This run uses the IHP SG13G2 PDK with a modified .lib file. The gates' delay, capacitance and power values were changed, so the results differ from those of the original IHP SG13G2. The other PDK files (.lef, .gds, wire RC) are unchanged.

--- src/rtl/clk_manager.sv ---
// PLL reset/lock sequencer: releases sys_rst after a stable lock and generates per-channel divided ce strobes.
// Optional CLK_MANAGER_RELOCK_EN: re-pulse the PLL on lock loss or lock timeout, with retry limit and sticky FAULT.

module clk_manager_ch #(
  parameter int DIV_W = 16
) (
  input  logic             clk,
  input  logic             reset,
  input  logic             run,
  input  logic [DIV_W-1:0] div,
  output logic             ce
);
  logic [DIV_W-1:0] cnt, shadow;
  logic             hit;

  // Shadow of 0 or 1 strobes every cycle; outside RUN the channel sits at phase 0 tracking div.
  assign hit = (shadow <= DIV_W'(1)) || (cnt == shadow - DIV_W'(1));
  assign ce  = run && hit;

  always_ff @(posedge clk) begin
    if (reset) begin
      cnt    <= '0;
      shadow <= '0;
    end else if (!run || hit) begin
      cnt    <= '0;
      shadow <= div;
    end else begin
      cnt    <= cnt + DIV_W'(1);
    end
  end
endmodule

module clk_manager #(
  parameter int NUM_CH         = 4,
  parameter int DIV_W          = 16,
  parameter int PLL_RST_CYCLES = 16,
  parameter int LOCK_WAIT      = 1024,
  parameter int LOCK_TIMEOUT   = 65536,
  parameter int MAX_RETRY      = 3
) (
  input  logic                    clk,
  input  logic                    reset,
  input  logic                    pll_locked,
  input  logic [NUM_CH*DIV_W-1:0] div,
  output logic                    pll_rst_n,
  output logic                    sys_rst,
  output logic [NUM_CH-1:0]       ce,
  output logic                    lock_sync,
  output logic [1:0]              retry_cnt,
  output logic                    fault
);
  localparam int CMAX = (LOCK_TIMEOUT > PLL_RST_CYCLES) ? LOCK_TIMEOUT : PLL_RST_CYCLES;
  localparam int CW   = $clog2(CMAX) + 1;
  localparam int SW   = $clog2(LOCK_WAIT) + 1;

  typedef enum logic [2:0] {PLL_RESET, WAIT_LOCK, STABLE, RUN, FAULT} state_t;

  state_t        state, nxt, lost_tgt;
  logic          sync1, cyc_en, timeout, run;
  logic [CW-1:0] cyc_cnt;
  logic [SW-1:0] stab_cnt;

`ifdef CLK_MANAGER_RELOCK_EN
  assign cyc_en   = (state == PLL_RESET) || (state == WAIT_LOCK);
  assign timeout  = (cyc_cnt == CW'(LOCK_TIMEOUT - 1));
  assign lost_tgt = (int'(retry_cnt) < MAX_RETRY) ? PLL_RESET : FAULT;

  always_ff @(posedge clk) begin
    if (reset) begin
      retry_cnt <= '0;
      fault     <= 1'b0;
    end else begin
      if (state != PLL_RESET && nxt == PLL_RESET && retry_cnt != 2'd3)
        retry_cnt <= retry_cnt + 2'd1;
      fault <= (nxt == FAULT);
    end
  end
`else
  assign cyc_en    = (state == PLL_RESET);
  assign timeout   = 1'b0;
  assign lost_tgt  = WAIT_LOCK;
  assign retry_cnt = 2'd0;
  assign fault     = 1'b0;
`endif

  always_comb begin
    nxt = state;
    case (state)
      PLL_RESET: if (cyc_cnt == CW'(PLL_RST_CYCLES - 1)) nxt = WAIT_LOCK;
      WAIT_LOCK: if (lock_sync) nxt = STABLE;
                 else if (timeout) nxt = lost_tgt;
      STABLE:    if (!lock_sync) nxt = WAIT_LOCK;
                 else if (stab_cnt == SW'(LOCK_WAIT - 1)) nxt = RUN;
      RUN:       if (!lock_sync) nxt = lost_tgt;
      default:   nxt = FAULT;
    endcase
  end

  // Outputs are registered from nxt so they change on the same edge as the state.
  // WAIT_LOCK spends one cycle seeing lock, so RUN starts LOCK_WAIT+1 cycles after WAIT_LOCK entry.
  always_ff @(posedge clk) begin
    if (reset) begin
      state     <= PLL_RESET;
      cyc_cnt   <= '0;
      stab_cnt  <= '0;
      sync1     <= 1'b0;
      lock_sync <= 1'b0;
      pll_rst_n <= 1'b0;
      sys_rst   <= 1'b1;
    end else begin
      sync1     <= pll_locked;
      lock_sync <= sync1;
      state     <= nxt;
      if (nxt != state)  cyc_cnt <= '0;
      else if (cyc_en)   cyc_cnt <= cyc_cnt + CW'(1);
      stab_cnt  <= (state == STABLE && nxt == STABLE) ? stab_cnt + SW'(1) : '0;
      pll_rst_n <= !(nxt == PLL_RESET || nxt == FAULT);
      sys_rst   <= (nxt != RUN);
    end
  end

  assign run = ~sys_rst;

  for (genvar k = 0; k < NUM_CH; k++) begin : g_ch
    clk_manager_ch #(.DIV_W(DIV_W)) u_ch (
      .clk   (clk),
      .reset (reset),
      .run   (run),
      .div   (div[k*DIV_W +: DIV_W]),
      .ce    (ce[k])
    );
  end
endmodule

--- config.mk ---
export PLATFORM = ihp-sg13g2
export DESIGN_NAME = clk_manager
export DESIGN_NICKNAME = d
export VERILOG_FILES = /design/src/rtl/clk_manager.sv
export SDC_FILE = /design/constraint.sdc
export NUM_CORES = 1
export LEC_CHECK = 0
export BUFFER_PORTS_ARGS = -buffer_cell sg13g2_buf_2
export CAP_MARGIN = 20
export CORE_AREA = 18 18 209 212
export CTS_CLUSTER_SIZE = 4
export DETAILED_ROUTE_END_ITERATION = 12
export DIE_AREA = 0 0 227 230
export LIB_FILES = /design/modified/sg13g2_stdcell_typ_1p20V_25C.lib
export PLACE_DENSITY = 0.67
export SKIP_LAST_GASP = 1
export SLEW_MARGIN = 20
export SYNTH_ARGS = -nofsm -noshare
export SYNTH_HDL_FRONTEND = slang
export SYNTH_SLANG_ARGS = --single-unit
--- constraint.sdc ---
create_clock -name clk -period 4.2 [get_ports clk]
set_input_delay 0.84 -clock clk [delete_from_list [all_inputs] [get_ports clk]]
set_output_delay 0.84 -clock clk [all_outputs]
set_load 0.02 [all_outputs]
--- ihp-sg13g2_excerpts/config.mk ---
# From ihp-sg13g2/config.mk (excerpt)
# A value set with ?= is a default, which the design's own settings replace.
export DONT_USE_CELLS += \
sg13g2_lgcp_1 \
sg13g2_sighold \
sg13g2_slgcp_1 \
sg13g2_dfrbp_2
export MIN_ROUTING_LAYER    ?= Metal2
export MAX_ROUTING_LAYER    ?= Metal5
--- ihp-sg13g2_excerpts/tech.lef ---
# From ihp-sg13g2/lef/sg13g2_tech.lef (excerpt)
LAYER Metal2
  TYPE ROUTING ;
  DIRECTION VERTICAL ;
  PITCH 0.48 ;
  WIDTH 0.20 ;
END Metal2
LAYER Metal3
  TYPE ROUTING ;
  DIRECTION HORIZONTAL ;
  PITCH 0.42 ;
  WIDTH 0.20 ;
END Metal3
LAYER Metal4
  TYPE ROUTING ;
  DIRECTION VERTICAL ;
  PITCH 0.48 ;
  WIDTH 0.20 ;
END Metal4
LAYER Metal5
  TYPE ROUTING ;
  DIRECTION HORIZONTAL ;
  PITCH 0.42 ;
  WIDTH 0.20 ;
END Metal5
# From ihp-sg13g2/lef/sg13g2_stdcell.lef (excerpt)
SITE CoreSite
  CLASS CORE ;
  SIZE 0.48 BY 3.78 ;
END CoreSite
--- ihp-sg13g2_excerpts/setRC.tcl ---
# From ihp-sg13g2/setRC.tcl (excerpt)
# kohm/um and pF/um, for estimates until the routed wires are extracted.
set_layer_rc -layer Metal2 -resistance 2.53519E-03 -capacitance 1.69121E-04
set_layer_rc -layer Metal3 -resistance 1.54329E-03 -capacitance 1.82832E-04
set_layer_rc -layer Metal4 -resistance 6.31424E-04 -capacitance 1.66454E-04
set_layer_rc -layer Metal5 -resistance 6.84051E-04 -capacitance 8.57431E-05
set_wire_rc -signal -resistance 2.07259E-03 -capacitance 1.73072E-04
set_wire_rc -clock -resistance 2.48603E-03 -capacitance 1.44812E-04
--- ihp-sg13g2_excerpts/modified/cells.lib ---
/* Modified .lib (not the original IHP SG13G2 values) */
/* An excerpt, not the whole library; the values are the modified ones that the flow read. It holds,
   for a selection of cell families, the type with the most total area after synthesis of run 1. It
   also covers part of the worst setup path after synthesis of run 1. Some of that path's arcs have
   their delay table, with only the index points near the path's slews and loads. Where several
   tables fit an arc's edges, the slowest sets its delay; tables that set no delay on this path are
   left out. Further tables are examples, with their first few index points only. Other cells,
   attributes and tables are omitted. */
/* /design/modified/sg13g2_stdcell_typ_1p20V_25C.lib (modified) */
library (sg13g2_stdcell_typ_1p20V_25C) {
  delay_model : table_lookup;
  capacitive_load_unit (1,pf);
  leakage_power_unit : "1pW";
  time_unit : "1ns";
  voltage_unit : "1V";
  input_threshold_pct_fall : 50;
  input_threshold_pct_rise : 50;
  nom_voltage : 1.2;
  output_threshold_pct_fall : 50;
  output_threshold_pct_rise : 50;
  slew_lower_threshold_pct_fall : 20;
  slew_lower_threshold_pct_rise : 20;
  slew_upper_threshold_pct_fall : 80;
  slew_upper_threshold_pct_rise : 80;
  power_lut_template (POWER_7x7ds1) {
    variable_1 : input_transition_time;
    variable_2 : total_output_net_capacitance;
  }
  lu_table_template (TIMING_DELAY_7x7ds1) {
    variable_1 : input_net_transition;
    variable_2 : total_output_net_capacitance;
  }
  power_lut_template (passive_POWER_7x1ds1) {
    variable_1 : input_transition_time;
  }
  cell (sg13g2_a21o_1) {
    area : 12.7008;
    pin (X) {
      direction : "output";
      function : "((A1*A2)+B1)";
      timing () {
        related_pin : "A2";
        timing_sense : positive_unate;
        timing_type : combinational;
        when : "!B1";
        cell_fall (TIMING_DELAY_7x7ds1) {
          index_1 ("0.0186, 0.0966");
          index_2 ("0.001, 0.0234");
          values ( \
            "0.0583207, 0.0957191", \
            "0.0764463, 0.114226" \
          );
        }
      }
    }
    pin (A1) {
      direction : "input";
      capacitance : 0.00263605;
    }
    pin (A2) {
      direction : "input";
      capacitance : 0.00272312;
    }
    pin (B1) {
      direction : "input";
      capacitance : 0.00255268;
    }
  }
  cell (sg13g2_a21oi_1) {
    area : 9.072;
    cell_leakage_power : 67.5414;
    pin (Y) {
      direction : "output";
      function : "!((A1*A2)+B1)";
    }
    pin (A1) {
      direction : "input";
      capacitance : 0.0029235;
    }
    pin (A2) {
      direction : "input";
      capacitance : 0.00295801;
    }
    pin (B1) {
      direction : "input";
      capacitance : 0.00279194;
    }
  }
  cell (sg13g2_and4_1) {
    area : 14.5152;
    cell_leakage_power : 126.084;
    pin (X) {
      direction : "output";
      function : "(A*B*C*D)";
      timing () {
        related_pin : "A";
        timing_sense : positive_unate;
        timing_type : combinational;
        cell_rise (TIMING_DELAY_7x7ds1) {
          index_1 ("0.0186, 0.0966, 0.174");
          index_2 ("0.001, 0.0234");
          values ( \
            "0.0807859, 0.139621", \
            "0.102141, 0.161463", \
            "0.119582, 0.179555" \
          );
        }
      }
    }
    pin (A) {
      direction : "input";
      capacitance : 0.0031044;
    }
    pin (B) {
      direction : "input";
      capacitance : 0.00326948;
    }
    pin (C) {
      direction : "input";
      capacitance : 0.00326346;
    }
    pin (D) {
      direction : "input";
      capacitance : 0.00327389;
    }
  }
  cell (sg13g2_buf_1) {
    area : 7.2576;
    cell_leakage_power : 124.658;
    pin (X) {
      direction : "output";
      function : "A";
      timing () {
        related_pin : "A";
        timing_sense : positive_unate;
        timing_type : combinational;
        cell_fall (TIMING_DELAY_7x7ds1) {
          index_1 ("0.0186, 0.0966, 0.174");
          index_2 ("0.001, 0.0234, 0.039");
          values ( \
            "0.0274031, 0.0561033, 0.0742425", \
            "0.0444503, 0.0739107, 0.0920842", \
            "0.0548189, 0.0850013, 0.103231" \
          );
        }
      }
    }
    pin (A) {
      direction : "input";
      capacitance : 0.00276134;
    }
  }
  cell (sg13g2_dfrbpq_1) {
    area : 48.9888;
    cell_leakage_power : 495.201;
    pin (Q) {
      direction : "output";
      function : "IQ";
      timing () {
        related_pin : "CLK";
        timing_sense : non_unate;
        timing_type : rising_edge;
        cell_fall (TIMING_DELAY_7x7ds1) {
          index_1 ("0.0186, 0.0966");
          index_2 ("0.001, 0.0234, 0.039");
          values ( \
            "0.132685, 0.179841, 0.209609", \
            "0.165029, 0.212294, 0.242179" \
          );
        }
      }
    }
    pin (CLK) {
      direction : "input";
      capacitance : 0.00404373;
      internal_power () {
        rise_power (passive_POWER_7x1ds1) {
          index_1 ("0.0186, 0.0966");
          values ( \
            "0.0149132, 0.0143917" \
          );
        }
      }
    }
    pin (D) {
      direction : "input";
      capacitance : 0.00207265;
    }
    pin (RESET_B) {
      direction : "input";
      capacitance : 0.00742652;
    }
    ff (IQ,IQN) {
      clear : "RESET_B'";
      clocked_on : "CLK";
      next_state : "D";
    }
  }
  cell (sg13g2_inv_1) {
    area : 5.4432;
    cell_leakage_power : 53.5527;
    pin (Y) {
      direction : "output";
      function : "!(A)";
      timing () {
        related_pin : "A";
        timing_sense : negative_unate;
        timing_type : combinational;
        cell_rise (TIMING_DELAY_7x7ds1) {
          index_1 ("0.0186, 0.0966");
          index_2 ("0.001, 0.0234");
          values ( \
            "0.0131614, 0.054334", \
            "0.0254934, 0.0815226" \
          );
        }
      }
    }
    pin (A) {
      direction : "input";
      capacitance : 0.00424383;
    }
  }
  cell (sg13g2_mux2_1) {
    area : 18.144;
    cell_leakage_power : 206.925;
    pin (X) {
      direction : "output";
      function : "(!S*A0)+(S*A1)";
      timing () {
        related_pin : "A0";
        timing_sense : positive_unate;
        timing_type : combinational;
        cell_rise (TIMING_DELAY_7x7ds1) {
          index_1 ("0.0186, 0.0966");
          index_2 ("0.001, 0.0234, 0.039");
          values ( \
            "0.0489904, 0.092782, 0.120308", \
            "0.0710123, 0.11501, 0.142596" \
          );
        }
      }
      internal_power () {
        related_pin : "S";
        rise_power (POWER_7x7ds1) {
          index_1 ("0.0186, 0.0966, 0.174");
          index_2 ("0.001, 0.0234, 0.039");
          values ( \
            "0.00880447, 0.00917365, 0.00920032", \
            "0.00871587, 0.00906633, 0.00912298", \
            "0.0086856, 0.00896739, 0.00902714" \
          );
        }
      }
    }
    pin (A0) {
      direction : "input";
      capacitance : 0.00291958;
    }
    pin (A1) {
      direction : "input";
      capacitance : 0.00302884;
    }
    pin (S) {
      direction : "input";
      capacitance : 0.00530283;
    }
  }
  cell (sg13g2_nand3_1) {
    area : 9.072;
    cell_leakage_power : 54.0546;
    pin (Y) {
      direction : "output";
      function : "!(A*B*C)";
      timing () {
        related_pin : "C";
        timing_sense : negative_unate;
        timing_type : combinational;
        cell_fall (TIMING_DELAY_7x7ds1) {
          index_1 ("0.174, 0.3294");
          index_2 ("0.001, 0.0234");
          values ( \
            "0.0948945, 0.237674", \
            "0.117087, 0.280658" \
          );
        }
      }
    }
    pin (A) {
      direction : "input";
      capacitance : 0.00279338;
    }
    pin (B) {
      direction : "input";
      capacitance : 0.00291921;
    }
    pin (C) {
      direction : "input";
      capacitance : 0.00288979;
    }
  }
  cell (sg13g2_nor2b_1) {
    area : 9.072;
    cell_leakage_power : 84.6677;
    pin (Y) {
      direction : "output";
      function : "!(A+!B_N)";
      internal_power () {
        related_pin : "B_N";
        rise_power (POWER_7x7ds1) {
          index_1 ("0.0186, 0.0966");
          index_2 ("0.001, 0.0234");
          values ( \
            "0.00611218, 0.00634648", \
            "0.00597261, 0.00627252" \
          );
        }
      }
    }
    pin (A) {
      direction : "input";
      capacitance : 0.00420981;
    }
    pin (B_N) {
      direction : "input";
      capacitance : 0.00326294;
    }
  }
  cell (sg13g2_nor4_2) {
    area : 21.7728;
    pin (Y) {
      direction : "output";
      function : "!(A+B+C+D)";
      timing () {
        related_pin : "B";
        timing_sense : negative_unate;
        timing_type : combinational;
        cell_rise (TIMING_DELAY_7x7ds1) {
          index_1 ("0.0186, 0.0966");
          index_2 ("0.001, 0.0468");
          values ( \
            "0.0798015, 0.285907", \
            "0.098829, 0.305931" \
          );
        }
      }
    }
    pin (A) {
      direction : "input";
      capacitance : 0.00829279;
    }
    pin (B) {
      direction : "input";
      capacitance : 0.00823271;
    }
    pin (C) {
      direction : "input";
      capacitance : 0.00816777;
    }
    pin (D) {
      direction : "input";
      capacitance : 0.00796892;
    }
  }
  cell (sg13g2_o21ai_1) {
    area : 9.072;
    cell_leakage_power : 107.644;
    pin (Y) {
      direction : "output";
      function : "!((A1+A2)*B1)";
      timing () {
        related_pin : "A1";
        timing_sense : negative_unate;
        timing_type : combinational;
        cell_rise (TIMING_DELAY_7x7ds1) {
          index_1 ("0.0186, 0.0966");
          index_2 ("0.001, 0.0234");
          values ( \
            "0.0441154, 0.147594", \
            "0.0629299, 0.168981" \
          );
        }
      }
    }
    pin (A1) {
      direction : "input";
      capacitance : 0.00465274;
    }
    pin (A2) {
      direction : "input";
      capacitance : 0.00461003;
    }
    pin (B1) {
      direction : "input";
      capacitance : 0.00442929;
    }
  }
  cell (sg13g2_or3_1) {
    area : 12.7008;
    pin (X) {
      direction : "output";
      function : "(A+B+C)";
      timing () {
        related_pin : "B";
        timing_sense : positive_unate;
        timing_type : combinational;
        cell_fall (TIMING_DELAY_7x7ds1) {
          index_1 ("0.0186, 0.0966");
          index_2 ("0.001, 0.0234");
          values ( \
            "0.0935181, 0.148259", \
            "0.114079, 0.169015" \
          );
        }
      }
    }
    pin (A) {
      direction : "input";
      capacitance : 0.0035541;
    }
    pin (B) {
      direction : "input";
      capacitance : 0.00346285;
    }
    pin (C) {
      direction : "input";
      capacitance : 0.00329222;
    }
  }
  cell (sg13g2_or4_1) {
    area : 14.5152;
    cell_leakage_power : 96.805;
    pin (X) {
      direction : "output";
      function : "(A+B+C+D)";
    }
    pin (A) {
      direction : "input";
      capacitance : 0.00354535;
    }
    pin (B) {
      direction : "input";
      capacitance : 0.0034211;
    }
    pin (C) {
      direction : "input";
      capacitance : 0.00337621;
    }
    pin (D) {
      direction : "input";
      capacitance : 0.00326374;
    }
  }
  cell (sg13g2_tiehi) {
    area : 7.2576;
    cell_leakage_power : 38.3236;
    pin (L_HI) {
      direction : "output";
      function : "1";
    }
  }
  cell (sg13g2_xnor2_1) {
    area : 14.5152;
    cell_leakage_power : 216.191;
    pin (Y) {
      direction : "output";
      function : "!(A^B)";
      timing () {
        related_pin : "A";
        timing_sense : non_unate;
        timing_type : combinational;
        cell_rise (TIMING_DELAY_7x7ds1) {
          index_1 ("0.0186, 0.0966");
          index_2 ("0.001, 0.0234");
          values ( \
            "0.0348135, 0.119306", \
            "0.0524402, 0.139893" \
          );
        }
      }
    }
    pin (A) {
      direction : "input";
      capacitance : 0.00820781;
    }
    pin (B) {
      direction : "input";
      capacitance : 0.00742893;
    }
  }
}
Results with the modified .lib:
# Word-level counts from Yosys, hierarchy flattened
# Index checks and enable logic that the tools add are counted.
# classes
n_lt_le_gt_ge	4
n_mux	6
eq_ne	13
reduce_logical	23
add_sub_neg	10
n_bitwise	2
# ops
operator	n
16-bit by 1-bit adder with 16-bit output, second input constant	4
16-bit == test	4
16-bit by 1-bit <= comparator with 1-bit output, second input constant	4
16-bit by 1-bit subtractor with 16-bit output, second input constant	4
17-bit by 1-bit adder with 17-bit output, second input constant	1
17-bit by 4-bit == test with 1-bit output, second input constant	1
3-bit 2-to-1 mux	5
3-bit case mux with 4 select lines	1
2-bit OR reduction	6
11-bit by 1-bit adder with 11-bit output, second input constant	1
11-bit by 10-bit == test with 1-bit output, second input constant	1
3-bit by 2-bit == test with 1-bit output, second input constant	3
1-bit logical OR	9
3-bit logical NOT	2
1-bit logical AND	5
3-bit by 1-bit == test with 1-bit output, second input constant	1
3-bit == test, second input constant	1
3-bit by 2-bit != test with 1-bit output, second input constant	1
3-bit != test	1
1-bit NOT	2
1-bit logical NOT	1
# totals
in_bits	67
word_cells	73
reg_bits	163
out_inout_bits	10

# Logic depth before layout (Yosys ltp)
# Gate-level depths: netlist of run 1.
# depth
depth_word	8
mapped_depth	11
depth_no_buf	7

# Modules after synthesis
# Synthesis of run 1 repeated with hierarchy kept, for this count alone.
# hier_totals
cells_unflattened	1192
hier_area_um2	19136.0
# modules_own_cells
mod	instances	cells_each	seq_area_each_um2	area_each_um2
clk_manager_ch	4	256	1567.6	4038.7
clk_manager	1	168	1665.6	2981.1

# Worst setup path after synthesis of run 1
# Ideal clock, no wire load.
# synth_path
kind	register to output
start	register g_ch[1].u_ch.shadow[1]
end	output port ce[1]
n_path_buf	4
path_stages_with_launch	12
required_time_ps	3360
setup_slack_ps	2270
arrival_ps	1090
path_cell_list	dfrbpq_1 > buf_1 > nor4_2 > nand3_1 > buf_1 > or3_1 > a21o_1 > nor4_2 > buf_1 > nor2_1 > nor2_1 > buf_1
# synth_via
elab_chain_cells	4
elab_cells_between_ends	5
classes_between	add/sub (1); order compare (1); eq/ne (1); reduce/logical (2)
# synth_lines
element	line	source
start, declared	13	logic [DIV_W-1:0] cnt, shadow;
start signal, assigned	26	shadow <= div;
16-bit by 1-bit subtractor with 16-bit output	17	assign hit = (shadow <= DIV_W'(1)) || (cnt == shadow - DIV_W'(1));
16-bit == test	17	
1-bit logical OR (*)	17	
1-bit logical AND (*)	18	assign ce = run && hit;
end, declared	47	output logic [NUM_CH-1:0] ce,
# Every way passes the cells marked *; elsewhere a longest branch is shown, timed or not.

# Worst setup path after layout of run 1
# layout_path
start	register g_ch[1].u_ch.shadow[4]
end	output port ce[1]
# Same word-level chain as after synthesis.

# Use of the excerpt's cells after synthesis of run 1
# synth_cells_by_type
cell	n	total_area_um2
dfrbpq_1	162	7936.2
mux2_1	74	1342.7
nor2b_1	140	1270.1
xnor2_1	80	1161.2
buf_1	72	522.5
nand3_1	35	317.5
and4_1	21	304.8
a21oi_1	18	163.3
inv_1	29	157.9
nor4_2	6	130.6
or4_1	8	116.1
a21o_1	9	114.3
o21ai_1	12	108.9
or3_1	7	88.9
tiehi	1	7.3
types not in the excerpt (19)	412	4191.0
total	1086	17933.2

# Worst setup path after synthesis of run 1, arc by arc
# Ideal clock, no wire load.
# synth_path_start
kind	register to output
launch_clk_at_ns	0.0000
# synth_path_arcs
cell	arc	edges	in_slew_ns	fanout	load_cap_pF	cell_delay_ns
dfrbpq_1	CLK->Q	rise->fall	0.0000	1	0.0027	0.1286
buf_1	A->X	fall->fall	0.0167	8	0.0390	0.0738
nor4_2	B->Y	fall->rise	0.0656	7	0.0270	0.2088
nand3_1	C->Y	rise->fall	0.2134	1	0.0027	0.1119
buf_1	A->X	fall->fall	0.0728	4	0.0148	0.0573
or3_1	B->X	fall->fall	0.0290	1	0.0027	0.1004
a21o_1	A2->X	fall->fall	0.0244	1	0.0081	0.0716
nor4_2	C->Y	fall->rise	0.0246	2	0.0071	0.0976
buf_1	A->X	rise->rise	0.0921	10	0.0431	0.1052
nor2_1	B->Y	rise->fall	0.0953	1	0.0041	0.0400
nor2_1	B->Y	fall->rise	0.0263	1	0.0028	0.0363
buf_1	A->X	rise->rise	0.0337	1	0.0200	0.0582
# synth_path_end
arrival_ns	1.0898
required_time_ns	3.3600
setup_slack_ns	2.2702

Results with the modified .lib:
==> results.yml, run 1 <==
clocking:
  clkTransAtPathRegs_ns: 0.01
  hold_buffers: 0
  ctsResizeCount: 0
  cts_tree: "done"
  insertion_delay_ns: 0.19
  clockBufferDepth: 3
  cts.htree.levels: 5
  post-cts-setup-buffer-count: 0
  cts_made_buffers: 49
  cts_sinks: 162
  cts_root_buffer: "buf_8"
yosys:
  synth_top_cell_by_area: "dfrbpq_1"
  yosys_warnings: 1
  synth_xor_area_frac: 0.118
  synthTopCellsByArea: "dfrbpq_1, mux2_1, nor2b_1"
  ys_seq_area_frac: 0.443
  synthDistinctLibCells: 34
  synth_top_area_frac: 0.443
  syn_area_per_cell_um2: 16.5
  synth_simple_gate_area_share: 0.280
  syn_area_mm2: 0.0179
  muxShareOfSynthArea: 0.0749
  synth_compound_area_frac: 0.0345
  ys_seq_elements: 162
  synthCells: 1086
  synth_comb_area_leader: "simple AND/OR/NAND/NOR gates"
die:
  start_util: 0.488
  die_h_um: 230
  rows: 51
  die_area_mm2: 0.0522
  core_mm2: 0.0367
  io_pins: 77
  tapCellCount: 0
  die_w_um: 227
sta:
  max_freq_ghz: 0.433
  finalMaxSlewViolations: 0
  rsz0062_at_grt: "false"
  slew_headroom: 0.865
  fin_crit_sh: 0.550
  fin_ws_ns: 1.89
  period_needed_ns: 2.31
  setup-tns-final_ns: 0
  setup_viol: 0
  hold_violations: 0
  tightestPinTransition_ns: 0.339
  fin_worst_skew_ns: 0.00449
  drv_fanout: 1
route:
  wl_um: 28500
  wl_per_cell_um: 21.2
  drtAntennaViolNets: 0
  first_pass_iters: 5
  drc_errors: 0
  drt_iter0_markers: 321
  num_vias: 7462
  vias_per_cell: 5.56
power:
  seq_power_share: 0.549
  irDropWorstVdd_mv: 7.72
  switching_share: 0.148
  comb_power_share: 0.048
  p_per_area_mw_per_mm2: 253
  p_leak_uw: 0.786
  clock_power_share: 0.403
  p_sw_uw: 782
  p_int_uw: 4520
global_route:
  grt_pass1_vias: 7797
  grt_start_max_net_pins: 17
  track_usage: 0.0737
  overflow: 0
  antenna_found_initial: 0
  grt_pass1_wl_um: 46700
worst_setup_path:
  cp-startpoint: "g_ch[1].u_ch.shadow[4]"
  required_ns: 3.36
  cp-end-kind: "primary output"
  r2r_end: "g_ch[1].u_ch.shadow[0]"
  endpoint: "ce[1]"
  start_kind: "register"
  critPathKind: "reg2out"
  r2r_slack_ns: 2.46
  worstPathArrival_ns: 1.47
  worstReg2RegStart: "g_ch[1].u_ch.shadow[4]"
  r2r_cells: 10
  critPathMaxFanout: 7
final_layout:
  area.sequential_mm2: 0.00794
  diodes: 0
  final_layout_size_suffix_gt1_frac: 0.0969
  syn2layout_area_growth_pct: 17.0
  fillers: 2016
  final_cell_mix: "dfrbpq_1, tiehi, nor2b_1, xnor2_1, nor3_1"
  fin_nets: 1409
  multi_input_area_mm2: 0.00910
placement:
  portBuffers: 73
  dp_slack_ns: 2.13
  dp_hpwl_um: 21800
  gp_congestion: 0.492
status:
  violations: "fanout limit"
  status: "complete, but fails checks"
flow_run:
  cap_viol_max_count: 0
hold_path:
  hold_path_startpoint: "sync1"
  hp-class: "reg2reg"
final cells by class:
cell class	count	area share
inverter	29	0.00752
tie	165	0.0571
timing repair buffer	130	0.0513
clock buffer	49	0.0717
sequential	162	0.378
clock inverter	2	0.000519
multi-input combinational	805	0.434
per-stage QoR:
step                total power, uW  instance area [um2]   util  instances  hold slack [ns]
floorplan                      3110                19100      -       1249            0.208
global placement               3170                19500  0.530       1291            0.226
detailed placement             3170                19500  0.530       1291            0.226
CTS                            5330                21000  0.571       1342            0.229
global route                   5430                21000  0.571       1342            0.234
finish                         5300                21000  0.571       1342            0.226
power groups by stage:
| stage | logic (uW) | clock network (uW) | registers [uW] |
|---|---|---|---|
| global route | 277 | 2240 | 2910 |
| floorplan | 209 | 0 | 2900 |
| detailed placement | 250 | 0 | 2920 |
| CTS | 251 | 2160 | 2910 |
| global placement | 248 | 0 | 2920 |
| finish | 253 | 2140 | 2910 |
metal layers:
layer	vias up	track usage	wire length, um
Metal1	4152	-	-
Metal2	3242	0.188	16000
Metal3	68	0.114	12100
Metal4	0	0.000683	435
Metal5	-	0	0
state kept, by name (all words and copies together), names as in the netlist:
register	flops
cyc_cnt	17
g_ch.u_ch.cnt	64
g_ch.u_ch.shadow	64
lock_sync	1
pll_rst_n	1
stab_cnt	11
state	2
sync1	1
sys_rst	1
critical path, cell delays in order, from the launching register on:
cell and delay (ns):
dfrbpq_1 0.20, nor4_1 0.30, nand3_1 0.24, or3_1 0.14, a21o_1 0.07, nor4_2 0.16
nor2_1 0.05, nor2_1 0.05, buf_2 0.06
Yosys cell counts:
library cell  number
a21oi_1           18
tiehi              1
and4_1            21
and3_1            17
nand4_1           22
inv_1             29
a221oi_1          10
mux2_1            74
nor4_1            29
nor3_2             1
a22oi_1            8
xor2_1            66
nor2b_1          140
buf_16             1
nand2b_1          15
nor4_2             6
buf_2             12
nand3_1           35
nand3b_1           7
nor2_1            75
nor3_1            79
or4_1              8
or2_1             12
nand2_1           43
buf_1             72
buf_4              3
or3_1              7
o21ai_1           12
tielo              1
and2_1            10
dfrbpq_1         162
a21o_1             9
nand2_2            1
xnor2_1           80
worst min-delay path by stage:
| stage | endpoint | slack [ns] | cells past startpoint |
|---|---|---|---|
| global placement | lock_sync | 0.23 | 1 |
| global route | lock_sync | 0.23 | 1 |
| detailed placement | lock_sync | 0.23 | 1 |
| CTS | lock_sync | 0.23 | 1 |
| finish | lock_sync | 0.23 | 1 |
| floorplan | lock_sync | 0.21 | 1 |
logic make-up after synthesis:
family                 after synthesis
AO/OA/AOI/OAI                       57
XOR/XNOR                           146
other                                2
flip-flops                         162
AND/OR/NAND/NOR                    528
buffers and inverters              117
multiplexers                        74
(Power assumes the default switching activity.)
==> run 2, diff against run 1 <==
Settings changed: PLACE_DENSITY 0.67 to 0.7.
Clock period 4.2 ns to 1.9 ns, I/O delays scaled along.
Results with the modified .lib:
==> run 2 against run 1 <==
- the run still ends with fanout limit unresolved
- cell count is 0.15% higher
- via count is 2.1% higher
- clock skew increased by 0.00066 ns
- utilization grew 0.069 points
- register-to-register slack got worse by 2.1 ns
- sequential share of layout area about the same
- die area unchanged
- non-clock buffer count rose by 2
- wire length up 0.53%
- total power grew 120%
- global-route usage hardly changed
- critical endpoint unchanged
- largest power group unchanged
==> results.yml, run 2 (synthesized netlist as in run 1, its figures left out) <==
status:
  status: "complete, but fails checks"
  violations: "fanout limit"
final_layout:
  fillers: 2002
  reg_top3: "g_ch.u_ch.cnt: 64 flops, g_ch.u_ch.shadow: 64 flops, cyc_cnt: 17 flops"
  diodes: 0
  syn2layout_area_growth_pct: 17.2
  final_cell_mix: "dfrbpq_1, tiehi, nor2b_1, xnor2_1, nor3_1"
  fin_nets: 1411
  area.sequential_mm2: 0.00794
  multi_input_area_mm2: 0.00912
  final_layout_size_suffix_gt1_frac: 0.0975
sta:
  tightestPinTransition_ns: 0.346
  finalMaxSlewViolations: 0
  fin_ws_ns: 0.0979
  period_needed_ns: 1.80
  max_freq_ghz: 0.555
  slew_headroom: 0.862
  fin_worst_skew_ns: 0.00516
  fin_crit_sh: 0.948
  rsz0062_at_grt: "false"
  hold_violations: 0
  setup_viol: 0
  drv_fanout: 1
  hold_slack_ns: 0.239
  setup-tns-final_ns: 0
clocking:
  cts.htree.levels: 5
  cts_root_buffer: "buf_8"
  clockBufferDepth: 3
  cts_tree: "done"
  cts_made_buffers: 49
  cts_sinks: 162
  insertion_delay_ns: 0.19
  clkTransAtPathRegs_ns: 0.02
worst_setup_path:
  critPathMaxStageDelay_ns: 0.26
  cp_common_cell: "nor2_1"
  crit_buf_inv: 1
  critPathKind: "reg2out"
  critPathMaxFanout: 7
  crit_chain: "nor4_1 -> nand3_1 -> or3_1 -> a21o_1 -> nor4_2 -> nor2_1 -> nor2_1 -> buf_2"
  cp-startpoint: "g_ch[1].u_ch.shadow[4]"
  critPathSlowestCell: "nor4_1"
  worstReg2RegStart: "g_ch[1].u_ch.shadow[4]"
  critPathTopFamily: "simple AND/OR/NAND/NOR gates"
  required_ns: 1.52
  start_kind: "register"
  worstPathArrival_ns: 1.42
  cp-end-kind: "primary output"
die:
  die_w_um: 227
  tapCellCount: 0
  start_util: 0.488
  core_mm2: 0.0367
  die_area_mm2: 0.0522
  rows: 51
  io_pins: 77
  die_h_um: 230
placement:
  dp_slack_ns: 0.340
  dp_hpwl_um: 21900
  gp_congestion: 0.481
  portBuffers: 73
route:
  first_pass_iters: 4
  vias_per_cell: 5.67
  drt_iter0_markers: 388
  drc_errors: 0
  drtAntennaViolNets: 0
  wl_per_cell_um: 21.3
  wl_um: 28700
  num_vias: 7619
power:
  p_leak_uw: 0.785
  irDropWorstVdd_mv: 8.71
  p_per_area_mw_per_mm2: 558
  power_uw: 11700
global_route:
  grt_pass1_vias: 7812
  antenna_found_initial: 0
  grt_start_max_net_pins: 17
  grt_pass1_wl_um: 46900
  track_usage: 0.0738
  overflow: 0
hold_path:
  hp-class: "reg2reg"
  hold_path_startpoint: "sync1"
flow_run:
  cap_viol_max_count: 0
-- run 2: final cells by class --
class / instances / share of cell area
clock buffers: 49 / 0.0716
flip-flops and latches: 162 / 0.378
clock inverters: 2 / 0.000518
tie cells: 165 / 0.0570
inverters: 29 / 0.00751
multi-input cells: 805 / 0.434
repair buffers: 132 / 0.0519
-- run 2: what timing repair did --
action / in CTS / in global routing
setup buffers: 0 / 0
endpoints found under the setup margin: 0 / 1
resized for setup: 0 / 1
hold buffers: 0 / 0
-- run 2: routing by layer --
metal,GRT usage,up-vias,wire (um)
Metal4,0,0,465
Metal2,0.195,3363,16300
Metal1,-,4166,-
Metal5,0,-,0
Metal3,0.110,90,11900
-- run 2: stage by stage --
stage | util | instances | instance area [um2]
detailed placement | 0.530 | 1293 | 19500
CTS | 0.572 | 1344 | 21000
global placement | 0.530 | 1293 | 19500
finish | 0.572 | 1344 | 21000
floorplan | - | 1249 | 19100
global route | 0.572 | 1344 | 21000
-- run 2: worst paths after layout --
path	cells past startpoint	slack, ns	to
hold / removal	1	0.24	lock_sync
setup reg to reg	8	0.34	g_ch[1].u_ch.shadow[1]
setup / recovery	8	0.1	ce[1]
hold reg to reg	1	0.24	lock_sync
-- run 2: power by group --
| group | internal, uW | switching [uW] | total (uW) |
|---|---|---|---|
| registers | 6360 | 78.8 | 6430 |
| logic | 286 | 277 | 563 |
| clock network | 3350 | 1390 | 4740 |
==> run 3, diff against run 2 <==
Settings changed: RECOVER_POWER set to 25.
Results with the modified .lib:
==> run 3 against run 2 <==
- sequential power about the same
- clock power about the same
- the run still ends with fanout limit unresolved
- critical path depth unchanged
- wire length about the same
- setup slack about the same
- sequential cell count unchanged
- clock skew about the same
- maximum frequency about the same
==> results.yml, run 3 (synthesized netlist as in run 1, its figures left out) <==
global_route:
  grt_start_max_net_pins: 17
  overflow: 0
  antenna_found_initial: 0
  grt_pass1_wl_um: 46900
  grt_pass1_vias: 7812
  track_usage: 0.0738
sta:
  setup-tns-final_ns: 0
  rsz0062_at_grt: "false"
  fin_crit_sh: 0.948
  hold_violations: 0
  tightestPinTransition_ns: 0.346
  slew_headroom: 0.862
  finalMaxSlewViolations: 0
  fin_worst_skew_ns: 0.00516
  max_freq_ghz: 0.555
  setup_viol: 0
  drv_fanout: 1
  period_needed_ns: 1.80
  fin_ws_ns: 0.0979
worst_setup_path:
  critPathSlowestCell: "nor4_1"
  critPathMaxFanout: 7
  critPathTopFamily: "simple AND/OR/NAND/NOR gates"
  critPathMaxStageDelay_ns: 0.26
  cp-end-kind: "primary output"
  required_ns: 1.52
  start_kind: "register"
  critPathKind: "reg2out"
  crit_buf_inv: 1
  worstPathArrival_ns: 1.42
  cp_common_cell: "nor2_1"
  crit_chain: "nor4_1 -> nand3_1 -> or3_1 -> a21o_1 -> nor4_2 -> nor2_1 -> nor2_1 -> buf_2"
clocking:
  cts_tree: "done"
  cts.htree.levels: 5
  cts_sinks: 162
  clkTransAtPathRegs_ns: 0.02
  hold_buffers: 0
  cts_made_buffers: 49
  clockBufferDepth: 3
  cts_root_buffer: "buf_8"
  insertion_delay_ns: 0.19
flow_run:
  cap_viol_max_count: 0
route:
  wl_per_cell_um: 21.3
  drc_errors: 0
  drt_iter0_markers: 391
  num_vias: 7621
  wl_um: 28700
  vias_per_cell: 5.67
  first_pass_iters: 4
  drtAntennaViolNets: 0
power:
  comb_power_share: 0.048
  switching_share: 0.149
  seq_power_share: 0.548
  irDropWorstVdd_mv: 8.71
  p_sw_uw: 1750
  p_leak_uw: 0.785
  clock_power_share: 0.404
  p_int_uw: 9990
  p_per_area_mw_per_mm2: 559
hold_path:
  hp-class: "reg2reg"
final_layout:
  final_cell_mix: "dfrbpq_1, tiehi, nor2b_1, xnor2_1, nor3_1"
  fin_nets: 1411
  diodes: 0
  syn2layout_area_growth_pct: 17.1
  reg_top3: "g_ch.u_ch.cnt: 64 flops, g_ch.u_ch.shadow: 64 flops, cyc_cnt: 17 flops"
  final_layout_size_suffix_gt1_frac: 0.0945
die:
  die_w_um: 227
  rows: 51
  io_pins: 77
  die_h_um: 230
  die_area_mm2: 0.0522
  start_util: 0.488
  core_mm2: 0.0367
  tapCellCount: 0
placement:
  dp_slack_ns: 0.340
  portBuffers: 73
  dp_hpwl_um: 21900
  gp_congestion: 0.481
status:
  violations: "fanout limit"
  status: "complete, but fails checks"
-- run 3: final timing paths --
kind,from,slack (ns),end,depth (start not counted)
worst max-delay path,g_ch[1].u_ch.shadow[4],0.1,ce[1],8
worst min-delay path,sync1,0.24,lock_sync,1
worst max register to register,g_ch[1].u_ch.shadow[4],0.34,g_ch[1].u_ch.shadow[1],8
worst min register to register,sync1,0.24,lock_sync,1
-- run 3: through the flow --
stage | instance area (um2) | hold slack, ns | util | std cells | power (uW)
final | 21000 | 0.239 | 0.572 | 1344 | 11700
after CTS | 21000 | 0.201 | 0.572 | 1344 | 11800
after floorplan | 19100 | 0.208 | - | 1249 | 6880
after global placement | 19500 | 0.250 | 0.530 | 1293 | 7010
after global routing | 21000 | 0.249 | 0.572 | 1344 | 12000
after detailed placement | 19500 | 0.248 | 0.530 | 1293 | 7010
-- run 3: what timing repair did --
| action | 4_1_cts | 5_1_grt |
|---|---|---|
| endpoints found under the setup margin | 0 | 1 |
| setup buffers | 0 | 0 |
| endpoints found under the hold margin | 0 | 0 |
| gates resized for setup | 0 | 1 |
-- run 3: power groups by stage --
stage          registers (uW)  logic [uW]  clock network [uW]
6_report                 6430         563                4740
5_1_grt                  6440         614                4950
4_1_cts                  6430         557                4790
3_5_place_dp             6460         554                   0
3_3_place_gp             6460         547                   0
2_1_floorplan            6420         463                   0
-- run 3: layer usage --
| layer | wire [um] | vias to the layer above | GRT usage |
|---|---|---|---|
| Metal4 | 470 | 0 | 0 |
| Metal1 | - | 4166 | - |
| Metal5 | 0 | - | 0 |
| Metal2 | 16300 | 3364 | 0.195 |
| Metal3 | 11900 | 91 | 0.110 |
-- run 3: area by class of cell --
class,count,area [um2]
sequential,162,7940
multi-input combinational,805,9120
fill,2003,15700
clock inverter,2,10.9
timing repair buffer,132,1080
tie,165,1200
clock buffer,49,1500
inverter,29,158
-- run 3: worst reg2reg max path, stage by stage (launching register included) --
cell      delay [ns]
dfrbpq_1        0.20
nor4_1          0.26
nand3_1         0.25
or3_1           0.14
a21o_1          0.07
nor4_2          0.16
nor2_1          0.18
buf_1           0.11
mux2_1          0.10
